[src/rtl/adc_seq_ctrl.sv]
// adc_seq_ctrl: bring-up and supervision controller for the ADC sequencer CSR.
// Waits for a stable PLL lock, stops the sequencer, recalibrates when needed,
// starts continuous conversion, and restarts the ADC when the response stream stalls.
module adc_seq_ctrl #(
  parameter int LOCK_CYCLES    = 1024,
  parameter int WDOG_CYCLES    = 4096,
  parameter int HOLDOFF_CYCLES = 256,
  parameter int POLL_INTERVAL  = 64,
  parameter int CAL_POLLS      = 255,
  parameter int READ_LATENCY   = 1
) (
  input  logic        clk50m,
  input  logic        reset_n,
  input  logic        pll_locked,
  input  logic        enable,
  input  logic        recal_req,
  input  logic        adc_resp_valid,
  output logic        csr_address,
  output logic        csr_read,
  input  logic [31:0] csr_readdata,
  output logic        csr_write,
  output logic [31:0] csr_writedata,
  output logic        running,
  output logic        fault,
  output logic [7:0]  restart_count
);

  localparam int LOCK_W  = $clog2(LOCK_CYCLES + 1);
  localparam int WDOG_W  = $clog2(WDOG_CYCLES + 1);
  localparam int HOLD_W  = $clog2(HOLDOFF_CYCLES + 1);
  localparam int TIMER_W = $clog2(POLL_INTERVAL + 1);
  localparam int POLLS_W = $clog2(CAL_POLLS + 1);

  localparam logic [31:0] CMD_STOP  = 32'h0000_0000;
  localparam logic [31:0] CMD_CAL   = 32'h0000_000F;
  localparam logic [31:0] CMD_START = 32'h0000_0001;

  typedef enum logic [2:0] {
    IDLE, LOCKWAIT, STOP, CAL, POLL, START, RUN, HOLDOFF
  } seqState_t;

  seqState_t          stateReg, stateNext;
  logic [LOCK_W-1:0]  lockCntReg, lockCntNext;
  logic [WDOG_W-1:0]  wdogReg, wdogNext;
  logic [HOLD_W-1:0]  holdCntReg, holdCntNext;
  logic [TIMER_W-1:0] pollTimerReg, pollTimerNext;
  logic [POLLS_W-1:0] pollCntReg, pollCntNext;
  logic               calPendingReg, calPendingNext;
  logic               stopToIdleReg, stopToIdleNext;
  logic               faultReg, faultNext;
  logic [7:0]         restartCntReg, restartCntNext;
  logic [31:0]        wrDataReg, wrDataNext;
  logic [7:0]         restartInc;
  logic               unusedReadBits;

  // Only the run-status bit of the command register is meaningful here.
  assign unusedReadBits = ^csr_readdata[31:1];

  assign restartInc = (restartCntReg == 8'hFF) ? 8'hFF : restartCntReg + 8'd1;

  // State and counter registers; reset leaves cal_pending set so the first start recalibrates.
  always_ff @(posedge clk50m or negedge reset_n) begin
    if (!reset_n) begin
      stateReg      <= IDLE;
      lockCntReg    <= '0;
      wdogReg       <= '0;
      holdCntReg    <= '0;
      pollTimerReg  <= '0;
      pollCntReg    <= '0;
      calPendingReg <= 1'b1;
      stopToIdleReg <= 1'b0;
      faultReg      <= 1'b0;
      restartCntReg <= '0;
      wrDataReg     <= '0;
    end else begin
      stateReg      <= stateNext;
      lockCntReg    <= lockCntNext;
      wdogReg       <= wdogNext;
      holdCntReg    <= holdCntNext;
      pollTimerReg  <= pollTimerNext;
      pollCntReg    <= pollCntNext;
      calPendingReg <= calPendingNext;
      stopToIdleReg <= stopToIdleNext;
      faultReg      <= faultNext;
      restartCntReg <= restartCntNext;
      wrDataReg     <= wrDataNext;
    end
  end

  // Next-state, counter and CSR write-data logic.
  always_comb begin
    stateNext      = stateReg;
    lockCntNext    = lockCntReg;
    wdogNext       = wdogReg;
    holdCntNext    = holdCntReg;
    pollTimerNext  = pollTimerReg;
    pollCntNext    = pollCntReg;
    // A recal request is remembered whatever the FSM is doing.
    calPendingNext = calPendingReg | recal_req;
    stopToIdleNext = stopToIdleReg;
    faultNext      = faultReg;
    restartCntNext = restartCntReg;
    wrDataNext     = wrDataReg;

    case (stateReg)
      IDLE: begin
        lockCntNext = '0;
        if (enable && pll_locked) stateNext = LOCKWAIT;
      end

      LOCKWAIT: begin
        if (!enable) begin
          stateNext   = IDLE;
          lockCntNext = '0;
        end else if (!pll_locked) begin
          lockCntNext = '0;
        end else if (lockCntReg == LOCK_W'(LOCK_CYCLES - 1)) begin
          stateNext      = STOP;
          stopToIdleNext = 1'b0;
          lockCntNext    = '0;
        end else begin
          lockCntNext = lockCntReg + LOCK_W'(1);
        end
      end

      STOP: begin
        if (stopToIdleReg) begin
          stateNext      = IDLE;
          stopToIdleNext = 1'b0;
          faultNext      = 1'b0;
        end else if (calPendingReg) begin
          stateNext = CAL;
        end else begin
          stateNext = START;
        end
      end

      CAL: begin
        // A request arriving in this very cycle survives the clear.
        calPendingNext = recal_req;
        pollTimerNext  = '0;
        pollCntNext    = '0;
        stateNext      = POLL;
      end

      POLL: begin
        pollTimerNext = (pollTimerReg == TIMER_W'(POLL_INTERVAL - 1)) ?
                        '0 : pollTimerReg + TIMER_W'(1);
        if (pollTimerReg == TIMER_W'(READ_LATENCY)) begin
          if (!csr_readdata[0]) begin
            stateNext = START;
          end else if (pollCntReg == POLLS_W'(CAL_POLLS - 1)) begin
            // Calibration never finished: keep it pending so the retry recalibrates.
            stateNext      = HOLDOFF;
            holdCntNext    = '0;
            faultNext      = 1'b1;
            restartCntNext = restartInc;
            calPendingNext = 1'b1;
          end else begin
            pollCntNext = pollCntReg + POLLS_W'(1);
          end
        end
      end

      START: begin
        wdogNext  = '0;
        stateNext = RUN;
      end

      RUN: begin
        wdogNext = adc_resp_valid ? '0 : wdogReg + WDOG_W'(1);
        if (!enable || !pll_locked) begin
          stateNext      = STOP;
          stopToIdleNext = 1'b1;
        end else if (wdogReg == WDOG_W'(WDOG_CYCLES - 1)) begin
          stateNext      = HOLDOFF;
          holdCntNext    = '0;
          faultNext      = 1'b1;
          restartCntNext = restartInc;
        end else if (recal_req || calPendingReg) begin
          calPendingNext = 1'b1;
          stateNext      = STOP;
          stopToIdleNext = 1'b0;
        end
      end

      HOLDOFF: begin
        if (!enable) begin
          stateNext      = STOP;
          stopToIdleNext = 1'b1;
        end else if (holdCntReg == HOLD_W'(HOLDOFF_CYCLES - 1)) begin
          stateNext      = STOP;
          stopToIdleNext = 1'b0;
        end else begin
          holdCntNext = holdCntReg + HOLD_W'(1);
        end
      end

      default: stateNext = IDLE;
    endcase

    // Write data is loaded on entry to a write state and then held until the next write.
    case (stateNext)
      STOP:    wrDataNext = CMD_STOP;
      CAL:     wrDataNext = CMD_CAL;
      START:   wrDataNext = CMD_START;
      default: wrDataNext = wrDataReg;
    endcase
  end

  assign csr_address   = 1'b0;
  assign csr_read      = (stateReg == POLL) && (pollTimerReg == '0);
  assign csr_write     = (stateReg == STOP) || (stateReg == CAL) || (stateReg == START);
  assign csr_writedata = wrDataReg;
  assign running       = (stateReg == RUN);
  assign fault         = faultReg;
  assign restart_count = restartCntReg;

endmodule

[config.mk]
export PLATFORM = asap7
export DESIGN_NAME = adc_seq_ctrl
export DESIGN_NICKNAME = d
export VERILOG_FILES = /design/src/rtl/adc_seq_ctrl.sv
export SDC_FILE = /design/constraint.sdc
export NUM_CORES = 1
export LEC_CHECK = 0
export BUFFER_PORTS_ARGS = -buffer_cell BUFx4_ASAP7_75t_R
export CORE_ASPECT_RATIO = 1.25
export CORE_UTILIZATION = 45
export CORNER = TC
export DETAILED_ROUTE_END_ITERATION = 6
export PLACE_DENSITY_LB_ADDON = 0.12
export SLEW_MARGIN = 20
export SYNTH_ARGS = -nofsm -noshare
export SYNTH_HDL_FRONTEND = slang
export SYNTH_SLANG_ARGS = --single-unit
export TNS_END_PERCENT = 20
[constraint.sdc]
# times in ps, capacitances in fF
create_clock -name clk50m -period 330 [get_ports clk50m]
set_input_delay 33 -clock clk50m [delete_from_list [all_inputs] [get_ports clk50m]]
set_output_delay 33 -clock clk50m [all_outputs]
set_load 5 [all_outputs]
==> summary.log <==
qor: placed_design.placed_cells 618
qor: grt.global_route_m3_usage 15.6%
qor: worst_hold_path.worst_hold_path_type input port to asynchronous set/reset pin
qor: sta.clock_skew 4.18 ps
qor: yosys.synth_async_sr_flop_share 100%
qor: placed_design.globalplace.congestion 0.545
qor: layout.num_antenna_cells 0
qor: yosys.synthesis.area_per_instance 0.136 um2
qor: route.avgRoutedWirePerCell 1.60 um
qor: grt.grt.overflow.total 0
qor: setup_path.timing.rr.end holdCntReg[6]
qor: power_and_ir_drop.power_switching_share 41.7%
qor: sta.setup-tns-final -188 ps
qor: run.cap_violations 0
qor: layout.num-nets-final 581
qor: placed_design.io_buffers 22
qor: clock_network.numClockSinks 64
qor: grt.grt_most_used_layer M2
qor: sta.final_max_slew_viol_count 0
qor: grt.maximum_number_of_pins_on_one_net_before_global_route_repair 65
qor: layout.instances_no_fill 638
qor: route.m4_length 83 um
qor: floorplanning.initial_utilization 46.4%
qor: yosys.syn-instance-count 409
qor: clock_network.clk_latency 63 ps
qor: route.num_vias 4,024
qor: clock_network.tritoncts.num_buffers 9
qor: sta.relSlewSlack 45.9%
qor: layout.num-fill-cells 692
qor: grt.grt_first_pass_wirelength 1720 um
qor: floorplanning.fp.dieArea 173 um2
qor: sta.worst_hold_slack 5.47 ps
qor: route.drt_pre_antenna_iters 4
qor: clock_network.h_tree_levels 3
qor: route.ant_nets 0
qor: setup_path.crit_start pollCntReg[4]
qor: power_and_ir_drop.post-layout-total-power 948 uW
qor: floorplanning.fp.dieH 14.4 um
qor: yosys.synth_ff_type DFFASRHQNx1_ASAP7_75t_R
qor: sta.rsz0062_at_grt true
qor: setup_path.required 376 ps
qor: grt.gr-usage-all-layers 7.64%
qor: route.sum_of_routed_wire_length_over_all_layers 1020 um
qor: status.violations setup timing
qor: power_and_ir_drop.power-per-cell-area 14,000 mW/mm2
qor: layout.share_of_final_layout_standard_cells_stronger_than_drive_strength_1 30.8%
qor: power_and_ir_drop.power_frac_comb 53.1%
qor: route.m3_length 524 um
qor: setup_path.worstSetupEndpoint holdCntReg[6]
qor: route.drt-m2-wl 384 um
qor: setup_path.r2r-start pollCntReg[4]
qor: sta.layout_min_cycle_time 358 ps
qor: yosys.ys.warnings.count 1
qor: layout.final_core_util 56.6%
qor: sta.clock.fmax 2.80 GHz
qor: power_and_ir_drop.power_report.internal_total 553 uW
qor: clock_network.clock_transition_at_the_register_clock_pins_on_the_worst_setup_and_hold_paths_after_cts 22 ps
qor: route.drt_first_iter_violations 83
qor: status.run_status finished, violations left
qor: sta.setup_viol_count_final 13
qor: yosys.synth-seq-cells 64
qor: yosys.synth-seq-area-share 43.5%
qor: setup_path.setup.worst_path.class register to register
qor: clock_network.clock_tree.root_cell BUFx4_ASAP7_75t_R
qor: sta.final-hold-violation-count 0
qor: clock_network.clockBufferDepth 2
qor: setup_path.worstSetupStartpointType register
qor: setup_path.worst_r2r_path_depth 6
qor: power_and_ir_drop.total_leakage_power 0.0519 uW
qor: setup_path.cp.arrival 404 ps
qor: floorplanning.rows 45
qor: floorplanning.width_of_the_chip 12.0 um
qor: sta.final_period_utilization 108%
qor: yosys.synthDistinctLibCells 35
qor: route.route.detailed.drc 0
qor: floorplanning.design.portCount 83
qor: floorplanning.floorplan.core_area 120 um2
qor: clock_network.cts_tree done
qor: power_and_ir_drop.share_clk_of_total_power 18.8%
qor: power_and_ir_drop.ir_worst_vdd 0.00418 V
qor: sta.timing_worst_slew_pin_value 173 ps
qor: grt.global_route.usage.m2 16.9%
qor: grt.grtUsagem4 2.33%
qor: layout.area.growth.synth_to_final 21.9%
qor: placed_design.hpwlAfterDp 758 um
qor: setup_path.worstSetupEndpointType register
qor: route.vias_per_cell 6.31
qor: power_and_ir_drop.sequentialPowerShare 28.1%
qor: power_and_ir_drop.net-switching-power 396 uW
qor: grt.number_of_global_route_vias_before_repair 3,884
qor: setup_path.worst-path-max-fanout 5
qor: setup_path.r2r_setup_slack -28 ps
qor: sta.layout_setup_ws -27.7 ps
qor: yosys.syn_area 55.7 um2
critical path, cell delays in order, from the launching register on:
cell and delay, ps:
DFFASRHQNx1_ASAP7_75t_R 63, OR5x1_ASAP7_75t_R 65, OR5x1_ASAP7_75t_R 54, AO222x2_ASAP7_75t_R 50, OR5x1_ASAP7_75t_R 53, XOR2x2_ASAP7_75t_R 36
AND2x2_ASAP7_75t_R 19
layer usage:
metal  vias up  part of all wire, %
M1        1562                    -
M2        2240                   38
M3         180                   51
M4          42                  8.1
M5           0                  2.9
M6           0                    0
M7           -                    0
cells in the mapped netlist, types with 2 or more instances:
cell,number,area [um2]
DFFASRHQNx1_ASAP7_75t_R,64,24.3
INVx1_ASAP7_75t_R,42,1.84
BUFx2_ASAP7_75t_R,40,2.92
AND3x1_ASAP7_75t_R,35,3.06
OR3x1_ASAP7_75t_R,27,2.36
NAND2x1_ASAP7_75t_R,24,2.10
AO21x1_ASAP7_75t_R,22,1.92
AND2x2_ASAP7_75t_R,20,1.75
OR2x2_ASAP7_75t_R,19,1.66
OA21x2_ASAP7_75t_R,16,1.63
OAI21x1_ASAP7_75t_R,14,1.63
OR4x1_ASAP7_75t_R,14,1.43
NOR2x1_ASAP7_75t_R,13,1.14
OR5x1_ASAP7_75t_R,12,1.40
XOR2x2_ASAP7_75t_R,8,1.28
AO32x1_ASAP7_75t_R,6,0.700
OA211x2_ASAP7_75t_R,5,0.583
NOR3x1_ASAP7_75t_R,4,0.642
XNOR2x2_ASAP7_75t_R,4,0.642
AND4x1_ASAP7_75t_R,3,0.306
AO221x1_ASAP7_75t_R,2,0.292
AO31x2_ASAP7_75t_R,2,0.467
what timing repair did:
item | in CTS | in global routing
setup buffers | 1 | 1
gates resized for setup | 1 | 0
endpoints found under the hold margin | 3 | 0
endpoints found under the setup margin | 13 | 17
pin swaps | 6 | 7
hold buffers | 2 | 0
area by class of cell:
cell class                      instances  area (um2)  area share [%]
Multi-Input combinational cell        259        26.4            38.9
Clock inverter                          3       0.262           0.386
Timing Repair Buffer                   74        6.88            10.1
Inverter                               42        1.84            2.71
Sequential cell                        64        24.3            35.7
Tie cell                               93        4.07            5.99
Clock buffer                           13        1.57            2.32
Tap cell                               90        2.62            3.86
logic make-up after synthesis:
logic type / after synthesis / synth area share, %
flip-flops: 64 / 43.5
AND/OR/NAND/NOR: 174 / 29.1
XOR/XNOR: 12 / 3.45
buffers and inverters: 84 / 8.95
other: 2 / 0.157
AO/OA/AOI/OAI: 73 / 14.8
per-stage QoR:
stage / cell area (um2) / setup WS, ps
6_report: 67.9 / -27.7
3_3_place_gp: 65.7 / -21.8
3_5_place_dp: 65.7 / -22.8
5_1_grt: 67.9 / -30.3
4_1_cts: 67.8 / -27.5
2_1_floorplan: 59.7 / -20.5
cell usage in the layout (no fill, tap or decap), types with 20 or more instances in the layout:
| cell | n |
|---|---|
| AND2x2_ASAP7_75t_R | 20 |
| NAND2x1_ASAP7_75t_R | 24 |
| OR3x1_ASAP7_75t_R | 26 |
| AND3x1_ASAP7_75t_R | 35 |
| TIEHIx1_ASAP7_75t_R | 64 |
| BUFx3_ASAP7_75t_R | 48 |
| BUFx4_ASAP7_75t_R | 31 |
| TIELOx1_ASAP7_75t_R | 29 |
| AO21x1_ASAP7_75t_R | 22 |
| INVx1_ASAP7_75t_R | 42 |
| DFFASRHQNx1_ASAP7_75t_R | 64 |
worst min path at each step:
stage                  from          endpoint  slack [ps]
floorplan           reset_n     calPendingReg           6
global placement      fault             fault          56
detailed placement    fault             fault          58
CTS                 reset_n  restart_count[0]          14
global route        reset_n  restart_count[0]          16
finish              reset_n  restart_count[6]           5
power groups by stage:
stage	Sequential [uW]	Combinational (uW)	Clock [uW]
global route	270	528	189
CTS	267	503	182
finish	266	504	178
floorplan	272	381	0
global placement	271	497	0
detailed placement	272	501	0
sequential cells by signal, summed over array words and instances (netlist names):
register       flops
lockCntReg        11
restart_count      8
pollTimerReg       7
calPendingReg      1
pollCntReg         8
stopToIdleReg      1
holdCntReg         9
wdogReg           13
csr_writedata      2
fault              1
stateReg           3
Note: power is estimated with default switching activity, not from simulation.
